===== config.mk =====
export PLATFORM = ihp-sg13g2
export DESIGN_NAME = floor_request_encoder
export DESIGN_NICKNAME = d
export VERILOG_FILES = /design/src/rtl/floor_request_encoder.sv
export SDC_FILE = /design/constraint.sdc
export NUM_CORES = 1
export LEC_CHECK = 0
export BUFFER_PORTS_ARGS = -buffer_cell sg13g2_buf_2
export CAP_MARGIN = 5
export CELL_PAD_IN_SITES_DETAIL_PLACEMENT = 1
export CELL_PAD_IN_SITES_GLOBAL_PLACEMENT = 1
export CORE_MARGIN = 20
export CORE_UTILIZATION = 31
export DETAILED_ROUTE_END_ITERATION = 6
export HOLD_SLACK_MARGIN = 0.05
export PLACE_DENSITY = 0.67
export RECOVER_POWER = 100
export SLEW_MARGIN = 20
export SYNTH_ARGS = -nofsm -noshare
export SYNTH_HDL_FRONTEND = slang
export SYNTH_SLANG_ARGS = --single-unit

===== constraint.sdc =====
create_clock -name i_clock -period 2.7 [get_ports i_clock]
set_input_delay 0.27 -clock i_clock [delete_from_list [all_inputs] [get_ports i_clock]]
set_output_delay 0.27 -clock i_clock [all_outputs]
set_load 0.1 [all_outputs]

===== src/rtl/floor_request_encoder.sv =====
// Turns per-floor call buttons into single-floor FIFO write strobes: edge detect,
// duplicate suppression, round-robin arbitration, write throttling and service release.
module floor_request_encoder #(
    parameter int pFLOOR_WIDTH = 4,
    parameter int pNUM_FLOORS  = 16
) (
    input  logic                    i_clock,
    input  logic                    i_reset_n,
    input  logic [pNUM_FLOORS-1:0]  i_buttons,
    input  logic                    i_fifo_full,
    input  logic                    i_open_door,
    input  logic [pFLOOR_WIDTH-1:0] i_current_floor,
    output logic                    o_wr_en,
    output logic [pFLOOR_WIDTH-1:0] o_floor_no,
    output logic [pNUM_FLOORS-1:0]  o_pending
);

    localparam int FW = pFLOOR_WIDTH;

    typedef enum logic [1:0] {
        ST_IDLE  = 2'd0,
        ST_WRITE = 2'd1,
        ST_GAP   = 2'd2
    } state_t;

    state_t                  state_r;
    logic [pNUM_FLOORS-1:0]  pend_r;
    logic [pNUM_FLOORS-1:0]  queued_r;
    logic [pNUM_FLOORS-1:0]  btn_prev_r;
    logic [FW-1:0]           rr_ptr_r;

    logic [pNUM_FLOORS-1:0]  press_s;
    logic [pNUM_FLOORS-1:0]  clr_mask_s;
    logic [pNUM_FLOORS-1:0]  new_set_s;
    logic [pNUM_FLOORS-1:0]  grant_mask_s;
    logic [pNUM_FLOORS-1:0]  pend_next_s;
    logic [pNUM_FLOORS-1:0]  queued_next_s;
    logic [FW-1:0]           idx_hi_s;
    logic [FW-1:0]           idx_any_s;
    logic                    found_hi_s;
    logic                    found_any_s;
    logic [FW-1:0]           grant_idx_s;
    logic                    grant_fire_s;
    logic [FW-1:0]           rr_next_s;

    // Round-robin pick: lowest pending floor at or above rr_ptr, else lowest pending overall.
    always_comb begin
        idx_hi_s    = {FW{1'b0}};
        idx_any_s   = {FW{1'b0}};
        found_hi_s  = 1'b0;
        found_any_s = 1'b0;
        for (int k = pNUM_FLOORS - 1; k >= 0; k--) begin
            idx_hi_s    = (pend_r[k] && (FW'(k) >= rr_ptr_r)) ? FW'(k) : idx_hi_s;
            found_hi_s  = found_hi_s | (pend_r[k] && (FW'(k) >= rr_ptr_r));
            idx_any_s   = pend_r[k] ? FW'(k) : idx_any_s;
            found_any_s = found_any_s | pend_r[k];
        end
        grant_idx_s  = found_hi_s ? idx_hi_s : idx_any_s;
        grant_fire_s = (state_r == ST_IDLE) && !i_fifo_full && found_any_s;
        rr_next_s    = (grant_idx_s == FW'(pNUM_FLOORS - 1)) ? {FW{1'b0}} : (grant_idx_s + {{(FW-1){1'b0}}, 1'b1});
    end

    // Per-floor next state; an out-of-range current floor matches no k and so clears nothing.
    always_comb begin
        press_s = i_buttons & ~btn_prev_r;
        for (int k = 0; k < pNUM_FLOORS; k++) begin
            clr_mask_s[k]   = i_open_door && (i_current_floor == FW'(k));
            grant_mask_s[k] = grant_fire_s && (grant_idx_s == FW'(k));
        end
        new_set_s     = press_s & ~pend_r & ~queued_r & ~clr_mask_s;
        pend_next_s   = (pend_r | new_set_s) & ~clr_mask_s & ~grant_mask_s;
        queued_next_s = (queued_r | grant_mask_s) & ~clr_mask_s;
    end

    // Write FSM, per-floor state and registered outputs.
    always_ff @(posedge i_clock or negedge i_reset_n) begin
        if (!i_reset_n) begin
            state_r    <= ST_IDLE;
            pend_r     <= {pNUM_FLOORS{1'b0}};
            queued_r   <= {pNUM_FLOORS{1'b0}};
            btn_prev_r <= {pNUM_FLOORS{1'b0}};
            rr_ptr_r   <= {FW{1'b0}};
            o_wr_en    <= 1'b0;
            o_floor_no <= {FW{1'b0}};
            o_pending  <= {pNUM_FLOORS{1'b0}};
        end else begin
            btn_prev_r <= i_buttons;
            pend_r     <= pend_next_s;
            queued_r   <= queued_next_s;
            o_pending  <= pend_next_s | queued_next_s;
            case (state_r)
                ST_IDLE: begin
                    if (grant_fire_s) begin
                        o_wr_en    <= 1'b1;
                        o_floor_no <= grant_idx_s;
                        rr_ptr_r   <= rr_next_s;
                        state_r    <= ST_WRITE;
                    end else begin
                        o_wr_en    <= 1'b0;
                    end
                end
                ST_WRITE: begin
                    o_wr_en <= 1'b0;
                    state_r <= ST_GAP;
                end
                // Dead cycle so the full flag reflects the write just made.
                ST_GAP: begin
                    o_wr_en <= 1'b0;
                    state_r <= ST_IDLE;
                end
                default: begin
                    o_wr_en <= 1'b0;
                    state_r <= ST_IDLE;
                end
            endcase
        end
    end

endmodule


### Yosys cells after proc, flatten, opt, wreduce, memory -nomap -nowiden

Cells that the tools add are included.

| word-level totals | value |
|---|---|
| bits in registers | 75 |
| input port bits | 24 |

| operators by class | value |
|---|---|
| bitwise operators | 45 |
| equal/unequal tests | 32 |
| multiplexer cells | 37 |
| add/subtract/negate cells | 1 |
| magnitude comparators | 15 |
| reduce and logical (&&, ||, !) cells | 54 |

Operators by type and width:

| operator | count |
|---|---|
| 4-bit two-way mux | 33 |
| 16-bit bitwise AND | 7 |
| 16-bit NOT | 5 |
| 4-bit == test (second input constant) | 16 |
| 1-bit logical AND | 49 |
| 16-bit bitwise OR | 3 |
| 4-bit by 3-bit == test with 1-bit output (second input constant) | 8 |
| 1-bit bitwise OR | 30 |
| 4-bit >= comparator (first input constant) | 7 |
| 4-bit by 2-bit == test with 1-bit output (second input constant) | 4 |
| 3-bit by 4-bit >= comparator with 1-bit output (first input constant) | 4 |
| 4-bit by 1-bit == test with 1-bit output (second input constant) | 2 |
| 1-bit by 4-bit >= comparator with 1-bit output (first input constant) | 2 |
| 2-bit by 4-bit >= comparator with 1-bit output (first input constant) | 2 |
| 4-bit logical NOT | 2 |
| 4-bit by 1-bit adder with 4-bit output (second input constant) | 1 |
| 2-bit one-hot mux with 2 select lines | 1 |
| 2-bit by 1-bit == test with 1-bit output (second input constant) | 1 |
| 2-bit logical NOT | 1 |
| 1-bit two-way mux | 2 |
| 2-bit two-way mux | 1 |
| 2-bit != test (second input constant) | 1 |
| 2-bit AND reduction | 1 |
| 1-bit logical NOT | 1 |

### Longest topological paths before layout

Gate-level depths: netlist of the first run.

| logic depth | value |
|---|---|
| depth after elaboration | 23 |
| gate-level depth with buffers | 12 |

### Worst setup path after synthesis of the first run

Ideal clock, no wire load.

| timing | value |
|---|---|
| kind | register to register |
| from | reg pend_r[8] |
| to | reg queued_r[4] |
| buffers on the path | 1 |
| arrival time | 1319 ps |
| slack | 1263 ps |
| cell stages (with the launch flop) | 10 |
| path through | dfrbpq_1 -> buf_8 -> or4_1 -> o21ai_1 -> a221oi_1 -> or2_1 -> a221oi_1 -> and2_1 -> a21oi_2 -> nor2_2 |

| on the way | value |
|---|---|
| cells in the longest elaborated chain, start to end | 15 |
| elaborated cells on any way between the ends | 43 |

RTL lines:

| element | RTL line | text |
|---|---|---|
| from (decl) | 27 | `logic [pNUM_FLOORS-1:0] pend_r;` |
| from (signal assigned) | 79 | `pend_r <= {pNUM_FLOORS{1'b0}};` |
| from (signal assigned) | 88 | `pend_r <= pend_next_s;` |
| 1-bit logical AND | 53, 54 |  |
| 4-bit two-way mux or 1-bit bitwise OR (tied branches) (9 in series) | 53, 54 |  |
| 4-bit two-way mux | 58 | `grant_idx_s = found_hi_s ? idx_hi_s : idx_any_s;` |
| 4-bit by 3-bit == test with 1-bit output | 68 | `grant_mask_s[k] = grant_fire_s && (grant_idx_s == FW'(k));` |
| 1-bit logical AND * | 68 |  |
| 16-bit bitwise OR * | 72 | `queued_next_s = (queued_r \| grant_mask_s) & ~clr_mask_s;` |
| 16-bit bitwise AND * | 72 |  |
| named net queued_next_s[4] | 37 | `logic [pNUM_FLOORS-1:0] queued_next_s;` |
| to (signal assigned) | 80 | `queued_r <= {pNUM_FLOORS{1'b0}};` |
| to (signal assigned) | 89 | `queued_r <= queued_next_s;` |
| to (decl) | 28 | `logic [pNUM_FLOORS-1:0] queued_r;` |

The timed path passes the listed nets; every way through them passes the cells marked *.
A chain may end at the register's enable or synchronous reset.

### Worst setup path after layout of the first run

| timing | value |
|---|---|
| from | reg rr_ptr_r[0] |
| to | reg pend_r[13] |

| on the way | value |
|---|---|
| cells in the longest elaborated chain, start to end | 22 |
| elaborated cells on any way between the ends | 65 |

RTL lines:

| element | RTL line | text |
|---|---|---|
| from (decl) | 30 | `logic [FW-1:0] rr_ptr_r;` |
| from (signal assigned) | 82 | `rr_ptr_r <= {FW{1'b0}};` |
| from (signal assigned) | 96 | `rr_ptr_r <= rr_next_s;` |
| 4-bit >= comparator | 53, 54 |  |
| 1-bit logical AND | 53, 54 |  |
| 4-bit two-way mux or 1-bit bitwise OR (tied branches) (15 in series) | 53, 54 |  |
| 4-bit two-way mux * | 58 |  |
| 4-bit == test * | 68 |  |
| 1-bit logical AND * | 68 |  |
| 16-bit NOT * | 71 | `pend_next_s = (pend_r \| new_set_s) & ~clr_mask_s & ~grant_mask_s;` |
| 16-bit bitwise AND * | 71 |  |
| named net pend_next_s[13] | 36 | `logic [pNUM_FLOORS-1:0] pend_next_s;` |

Marked as above.

==> results.json, run 1 <==
{
  "path_clk_slew_ns": 0.03,
  "p_leak_nw": 840,
  "wl_per_cell_um": 31.3,
  "skew_ns": 0.00595,
  "drv_fanout": 1,
  "clk_path_buf_depth": 2,
  "synth.distinct_cells": 32,
  "hold_violations": 0,
  "clock-sinks": 75,
  "grt_max_degree": 17,
  "gr-total-overflow": 0,
  "cts-root-buf": "buf_8",
  "drive_above_1_share_pct": 5.00,
  "core_um2": 21400,
  "synth_ff_type": "dfrbpq_1",
  "setup-tns-final_ns": 0,
  "syn_nets": 439,
  "finalNonFillerCells": 500,
  "hold_ws_ns": 0.0702,
  "numCtsBuffers": 17,
  "die_area_um2": 35900,
  "syn_inst": 415,
  "grt_antenna_before_repair": 0,
  "violations": "max-fanout violations",
  "dpl.hpwl_um": 12000,
  "final_common_cell": "dfrbpq_1",
  "final_util_pct": 37.6,
  "cap_viol_max_count": 0,
  "final_antenna_net_count": 0,
  "layout_common_cells": "dfrbpq_1 (75), buf_1 (68), nor2_1 (46), a21oi_1 (39), inv_1 (36)",
  "ys_seq_area_share_pct": 53.0,
  "antennaDiodeCount": 0,
  "routed_via_density": 6.56,
  "detail_route.iter0.violations": 120,
  "drv_slew": 0,
  "io_buffers": 44,
  "startpoint_type": "flip-flop",
  "worstPathArrival_ns": 2.46,
  "via_count": 3278,
  "rsz0062_at_grt": "false",
  "syn_to_final_growth_pct": 16.4,
  "start_util_pct": 32.3,
  "layout.nets": 521,
  "ys_warn_count": 1,
  "grt_pass1_vias": 3531,
  "clock.fmax_ghz": 0.430,
  "grt_pass1_wl_um": 24500,
  "tap_cells": 0,
  "clock_latency_ns": 0.30,
  "tritoncts": "done",
  "wl_um": 15600,
  "drc_errors": 0,
  "slew_headroom_pct": 76.7,
  "power_per_cell_area_nw_per_um2": 580,
  "hold_class": "primary input to flip-flop",
  "gp_congestion": 0.525,
  "syn_avg_cell_area_um2": 16.7,
  "die_h_um": 190,
  "worst_pin_slew_ns": 0.585,
  "fin_crit_sh_pct": 86.1,
  "endpoint_kind": "flip-flop",
  "rows": 38,
  "crit_required_ns": 2.83,
  "setup_violations": 0,
  "ios": 45,
  "h-tree-depth": 4,
  "grt_usage_pct": 6.09,
  "ir_drop_v": 0.00984,
  "path_max_fanout": 8,
  "status": "finished, violations left",
  "syn_area_um2": 6930,
  "ys_ff_latch": 75,
  "critical_path_class": "flip-flop to flip-flop",
  "chipWidth_um": 190,
  "dp_cells": 470,
  "period_minus_slack_ns": 2.32,
  "drtPass1Iterations": 4
}
==> synth_stat cells, types with 13 or more instances <==
cell type	instances	area (µm²)
dfrbpq_1	75	3670
nor2_1	45	327
a21oi_1	38	345
inv_1	31	169
nor2b_1	28	254
o21ai_1	24	218
a221oi_1	21	305
nand2b_1	19	172
nand2_1	18	131
nor3_1	18	163
and2_1	16	145
a21o_1	14	178
nand3_1	13	118
==> timing repair <==
item,in CTS,in global routing
resized for setup,0,0
setup buffers,0,0
endpoints found under the hold margin,1,7
hold buffers,1,7
==> report_power, final <==
group	switching, mW	internal (mW)
logic	0.967	0.424
registers	0.166	1.84
clock network	0.383	0.891
==> logic make-up (layout without fill, tap and decap cells) <==
| group | after synthesis | after routing | synth area share, % |
|---|---|---|---|
| compound gates | 103 | 103 | 16.1 |
| xor+xnor | 1 | 1 | 0.209 |
| buf+inv | 50 | 135 | 6.83 |
| flops | 75 | 75 | 53.0 |
| mux | 1 | 1 | 0.262 |
| simple gates | 185 | 185 | 23.5 |
==> sequential cells by signal, indices dropped and copies added (netlist names) <==
register / flops
btn_prev_r: 16
o_floor_no: 4
o_pending: 16
o_wr_en: 1
pend_r: 16
queued_r: 16
rr_ptr_r: 4
state_r: 2
==> critical path: stages, from the launching register on <==
cell and delay [ns]:
dfrbpq_1 0.23, buf_1 0.18, buf_1 0.19, nand2_1 0.11, a21oi_1 0.13, o21ai_1 0.14, nor2b_1 0.17, nand4_1 0.18
a21o_1 0.17, buf_1 0.15, buf_1 0.14, nor2b_1 0.22, a221oi_1 0.14
==> per-layer routing <==
layer   track usage (%)  vias to the layer above  part of all wire [%]  wire length, µm
Metal5                0                        -                  0.15               23
Metal4           0.0868                        2                   2.2              346
Metal3             10.4                       54                    47             7330
Metal2             14.4                     1556                    51             7940
Metal1                -                     1666                     -                -
==> per-stage QoR <==
stage | instance area (µm²) | total power [mW] | setup WS [ns]
finish | 8060 | 4.68 | 0.377
global placement | 7240 | 3.41 | 0.599
floorplan | 6930 | 3.16 | 1.26
detailed placement | 7240 | 3.44 | 0.552
global route | 8060 | 4.90 | 0.198
CTS | 8040 | 4.74 | 0.519
==> area by class of cell <==
| class | count | area, µm² |
|---|---|---|
| Clock buffer | 17 | 749 |
| Clock inverter | 5 | 27.2 |
| Fill cell | 1504 | 13400 |
| Inverter | 31 | 169 |
| Multi-Input combinational cell | 290 | 2770 |
| Sequential cell | 75 | 3670 |
| Timing Repair Buffer | 82 | 679 |
==> final timing paths <==
check / startpoint / endpoint / slack, ns / cells after the start
worst max-delay path: rr_ptr_r[0]$_DFFE_PN0P_ / pend_r[13]$_DFF_PN0_ / 0.38 / 12
max in group asynchronous: i_reset_n / pend_r[9]$_DFF_PN0_ / 1.67 / 4
worst max register to register: rr_ptr_r[0]$_DFFE_PN0P_ / pend_r[13]$_DFF_PN0_ / 0.38 / 12
min in group asynchronous: i_reset_n / o_pending[11]$_DFF_PN0_ / 0.27 / 1
worst min register to register: state_r[1]$_DFFE_PN0P_ / state_r[1]$_DFFE_PN0P_ / 0.26 / 1
worst min-delay path: i_buttons[1] / btn_prev_r[1]$_DFF_PN0_ / 0.07 / 1
Power figures use the tool's default switching activity.
==> inputs of run 2 (changes only) <==
BUFFER_PORTS_ARGS = -buffer_cell sg13g2_buf_1   (was -buffer_cell sg13g2_buf_2)
==> results.json, run 2 (synthesized netlist as in run 1, its figures left out) <==
{
  "slew_headroom_pct": 82.9,
  "tritoncts": "done",
  "gr-total-overflow": 0,
  "final_common_cell": "dfrbpq_1",
  "routed_via_density": 6.55,
  "min_path_cells": 1,
  "syn_to_final_growth_pct": 15.2,
  "detail_route.iter0.violations": 168,
  "postCtsSetupRepairBufs": 0,
  "tap_cells": 0,
  "final_antenna_net_count": 0,
  "grt_pass1_vias": 3495,
  "power_per_cell_area_nw_per_um2": 587,
  "preCtsSetupSlack_ns": 0.565,
  "worst_pin_slew_ns": 0.428,
  "critical_path_class": "flip-flop to flip-flop",
  "via_count": 3247,
  "path_clk_slew_ns": 0.03,
  "rsz0062_at_grt": "false",
  "clock-sinks": 75,
  "gp_congestion": 0.516,
  "clock_latency_ns": 0.29,
  "setup-tns-final_ns": 0,
  "violations": "max-fanout violations",
  "antennaDiodeCount": 0,
  "endpoint_kind": "flip-flop",
  "rr_endpoint": "pend_r[14]$_DFF_PN0_",
  "wl_per_cell_um": 31.5,
  "setup_ws_ns": 0.475,
  "whs_endpoint": "btn_prev_r[4]$_DFF_PN0_",
  "nFillCells": 1514,
  "cts_resized": 0,
  "metal2Wirelength_um": 7970,
  "grt_usage_pct": 6.03,
  "chipWidth_um": 190,
  "hold_class": "primary input to flip-flop",
  "drtPass1Iterations": 4,
  "grt_pass1_wl_um": 24400,
  "cap_viol_max_count": 0,
  "rows": 38,
  "cts-root-buf": "buf_8",
  "grt_max_degree": 17,
  "io_buffers": 44,
  "worstPathArrival_ns": 2.40,
  "layout_common_cells": "dfrbpq_1 (75), buf_1 (74), nor2_1 (46), a21oi_1 (40), inv_1 (36)",
  "final-seq-area_um2": 3670,
  "reg2reg_depth": 12,
  "drv_fanout": 1,
  "hold_violations": 0,
  "h-tree-depth": 4,
  "multi_input_area_um2": 2760,
  "ir_drop_v": 0.00744,
  "fin_crit_sh_pct": 82.4,
  "ios": 45,
  "drive_above_1_share_pct": 3.83,
  "numCtsBuffers": 17,
  "status": "finished, violations left",
  "layout.nets": 517,
  "grt_antenna_before_repair": 0,
  "hold_buffers": 0,
  "p_leak_nw": 843,
  "wl_um": 15600,
  "clock.fmax_ghz": 0.449,
  "crit_required_ns": 2.87,
  "hp-start": "i_buttons[4]",
  "core_um2": 21400,
  "drv_slew": 0,
  "die_area_um2": 35900,
  "setup_violations": 0,
  "metal3_length_um": 7290,
  "clk_path_buf_depth": 2,
  "path_max_fanout": 7,
  "drc_errors": 0,
  "startpoint_type": "flip-flop",
  "worstReg2RegStart": "rr_ptr_r[0]$_DFFE_PN0P_",
  "die_h_um": 190,
  "start_util_pct": 32.3,
  "skew_ns": 0.00463,
  "rrSetupSlack_ns": 0.47,
  "wl_metal4_um": 375,
  "crit_path_start": "rr_ptr_r[0]$_DFFE_PN0P_",
  "dpl.hpwl_um": 12300,
  "period_minus_slack_ns": 2.23
}
run 2: per-stage QoR:
stage	power (mW)	hold slack [ns]	instances	area (µm²)	utilization, %
4_1_cts	4.72	0.0548	492	7940	37.0
6_report	4.69	0.0697	496	7990	37.2
2_1_floorplan	3.16	0.227	415	6930	-
3_5_place_dp	3.42	0.250	470	7160	33.4
5_1_grt	4.89	0.0527	496	7990	37.2
3_3_place_gp	3.38	0.237	470	7160	33.4
run 2: worst max-delay path, stage by stage, from the launching register on:
cell and delay [ns]:
dfrbpq_1 0.24, buf_1 0.18, and2_1 0.15, a221oi_1 0.11, a21oi_1 0.17, nor2b_1 0.21
nand4_1 0.18, a21o_1 0.20, buf_1 0.16, buf_1 0.17, buf_1 0.14, nand3_1 0.08
and3_1 0.12
run 2: metal layers:
layer	up-vias	part of all wire (%)	track usage, %
Metal3	53	47	10.3
Metal4	0	2.4	0.0372
Metal2	1538	51	14.2
Metal1	1656	-	-
Metal5	-	0	0
run 2: area by class of cell:
type                    count  area share [%]
clock buffers              17            9.38
clock inverters             5           0.341
inverters                  31            2.11
multi-input cells         290            34.6
flip-flops and latches     75            46.0
repair buffers             78            7.54
run 2: how the worst max path moves through the flow:
stage                       endpoint  cells after the start
2_1_floorplan  queued_r[4]$_DFF_PN0_                      9
3_3_place_gp    pend_r[14]$_DFF_PN0_                     12
3_5_place_dp    pend_r[14]$_DFF_PN0_                     12
4_1_cts         pend_r[14]$_DFF_PN0_                     12
5_1_grt         pend_r[14]$_DFF_PN0_                     12
6_report        pend_r[14]$_DFF_PN0_                     12
run 2: power by group:
group | internal, mW | switching, mW
Combinational | 0.419 | 0.993
Clock | 0.891 | 0.372
Sequential | 1.84 | 0.167
Total | 3.15 | 1.53
==> inputs of run 3 (changes only) <==
PLACE_DENSITY = 0.69   (was 0.67)
clock period = 1.8 ns   (was 2.7 ns; I/O delays follow)
==> results.json, run 3 (synthesized netlist as in run 1, its figures left out) <==
{
  "status": "finished, violations left",
  "violations": "max-fanout violations",
  "antennaDiodeCount": 0,
  "detail_route.iter0.violations": 139,
  "setup_ws_ns": 0.0732,
  "wl_metal4_um": 405,
  "crit_required_ns": 1.98,
  "setup_violations": 0,
  "metal2Wirelength_um": 8160,
  "drv_fanout": 1,
  "drc_errors": 0,
  "sequentialPowerShare_pct": 41.0,
  "drtPass1Iterations": 4,
  "via_count": 3412,
  "design_area_um2": 8460,
  "grt_antenna_before_repair": 0,
  "gp_congestion": 0.518,
  "grt_pass1_wl_um": 25300,
  "swShare_pct": 32.4,
  "clkPwrFrac_pct": 26.0,
  "worst_pin_slew_ns": 0.438,
  "nFillCells": 1500,
  "tritoncts": "done",
  "slew_headroom_pct": 82.5,
  "hold_violations": 0,
  "clock.fmax_ghz": 0.579,
  "routed_via_density": 6.39,
  "io_buffers": 44,
  "metal3_length_um": 7640,
  "path_max_fanout": 8,
  "rows": 38,
  "ir_drop_v": 0.0130,
  "cts-root-buf": "buf_8",
  "layout_common_cells": "buf_1 (87), dfrbpq_1 (71), nor2_1 (45), a21oi_1 (38), inv_1 (35)",
  "dpl.hpwl_um": 12600,
  "cap_viol_max_count": 0,
  "path_clk_slew_ns": 0.03,
  "hold_ws_ns": 0.124,
  "power_per_cell_area_nw_per_um2": 874,
  "drive_above_1_share_pct": 8.80,
  "hold_class": "primary input to async pin",
  "layout.nets": 555,
  "start_util_pct": 32.3,
  "die_area_um2": 35900,
  "internal_power_mw": 5.00,
  "tap_cells": 0,
  "ios": 45,
  "gr-total-overflow": 0,
  "p_leak_nw": 819,
  "startpoint_type": "flip-flop",
  "maxUsedRoutingLayer": "Metal4",
  "crit_path_start": "rr_ptr_r[2]$_DFFE_PN0P_",
  "power.switching_mw": 2.40,
  "endpoint_kind": "flip-flop",
  "drv_slew": 0,
  "clk_path_buf_depth": 2,
  "worstReg2RegStart": "rr_ptr_r[2]$_DFFE_PN0P_",
  "pwr-share-comb_pct": 33.0,
  "h-tree-depth": 4,
  "wl_um": 16200,
  "grt_pass1_vias": 3675,
  "die_h_um": 190,
  "wl_per_cell_um": 30.3,
  "clock-sinks": 75,
  "final_common_cell": "buf_1",
  "grt_max_degree": 17,
  "grt_usage_pct": 6.24,
  "fin_crit_sh_pct": 95.9,
  "numCtsBuffers": 17,
  "preCtsSetupSlack_ns": -0.0370,
  "chipWidth_um": 190,
  "period_minus_slack_ns": 1.73,
  "p_total_mw": 7.39,
  "skew_ns": 0.00235,
  "syn_to_final_growth_pct": 22.0,
  "clock_latency_ns": 0.30,
  "critical_path_class": "flip-flop to flip-flop",
  "final_antenna_net_count": 0,
  "place_area_um2": 7300,
  "core_um2": 21400,
  "worstPathArrival_ns": 1.90,
  "setup-tns-final_ns": 0
}
[run 3: changes by cell type in the layout (fill, tap and decap cells not counted), sizes merged]
cell / change
dlygate4sd3: +12
buf: +26
[run 3: critical path, stage by stage, from the launching register on]
cell and delay, ns:
dfrbpq_2 0.23, buf_4 0.12, and3_1 0.10, o21ai_1 0.13
a221oi_1 0.10, a221oi_1 0.24, a22oi_1 0.20, buf_1 0.12
buf_1 0.11, or4_1 0.21, nand3_1 0.05
[run 3: what timing repair did]
action                                 4_1_cts  5_1_grt
endpoints found under the hold margin       16        0
hold buffers                                16        0
setup buffers                                1        9
gates resized for setup                      3       16
setup endpoints to repair                    8       36
gates cloned                                 0        0
pin swaps                                    1        5
[run 3: final timing paths]
| check | slack [ns] | end | cells after the start |
|---|---|---|---|
| worst max register to register | 0.07 | rr_ptr_r[2]$_DFFE_PN0P_ | 10 |
| worst min-delay path | 0.12 | o_pending[13]$_DFF_PN0_ | 1 |
| worst max-delay path | 0.07 | rr_ptr_r[2]$_DFFE_PN0P_ | 10 |
| max in group asynchronous | 1.10 | queued_r[6]$_DFF_PN0_ | 3 |
| min in group i_clock | 0.23 | queued_r[2]$_DFF_PN0_ | 3 |
| worst min register to register | 0.25 | state_r[1]$_DFFE_PN0P_ | 1 |
[run 3: power groups by stage]
| stage | combinational [mW] | sequential (mW) | clock (mW) |
|---|---|---|---|
| after floorplan | 1.42 | 3.32 | 0 |
| after global routing | 2.64 | 3.07 | 2.02 |
| after global placement | 2.19 | 3.02 | 0 |
| after CTS | 2.30 | 3.02 | 1.96 |
| final | 2.44 | 3.03 | 1.92 |
| after detailed placement | 2.23 | 3.03 | 0 |
[run 3: final cells by class]
cell class	count	area, µm²	area share (%)
flip-flops and latches	75	3680	43.5
clock inverters	5	27.2	0.322
inverters	31	171	2.02
repair buffers	116	1040	12.3
clock buffers	17	749	8.86
multi-input cells	290	2790	33.0
[run 3: stage by stage]
stage | utilization [%] | cells
6_report | 39.4 | 534
5_1_grt | 39.4 | 534
4_1_cts | 39.0 | 525
3_5_place_dp | 34.1 | 486
3_3_place_gp | 34.1 | 486
2_1_floorplan | - | 415
[run 3: metal layers]
metal   vias to the layer above  global-route usage, %
Metal5                        -                      0
Metal4                        0                      0
Metal3                       69                   10.7
Metal2                     1619                   14.6
Metal1                     1724                      -
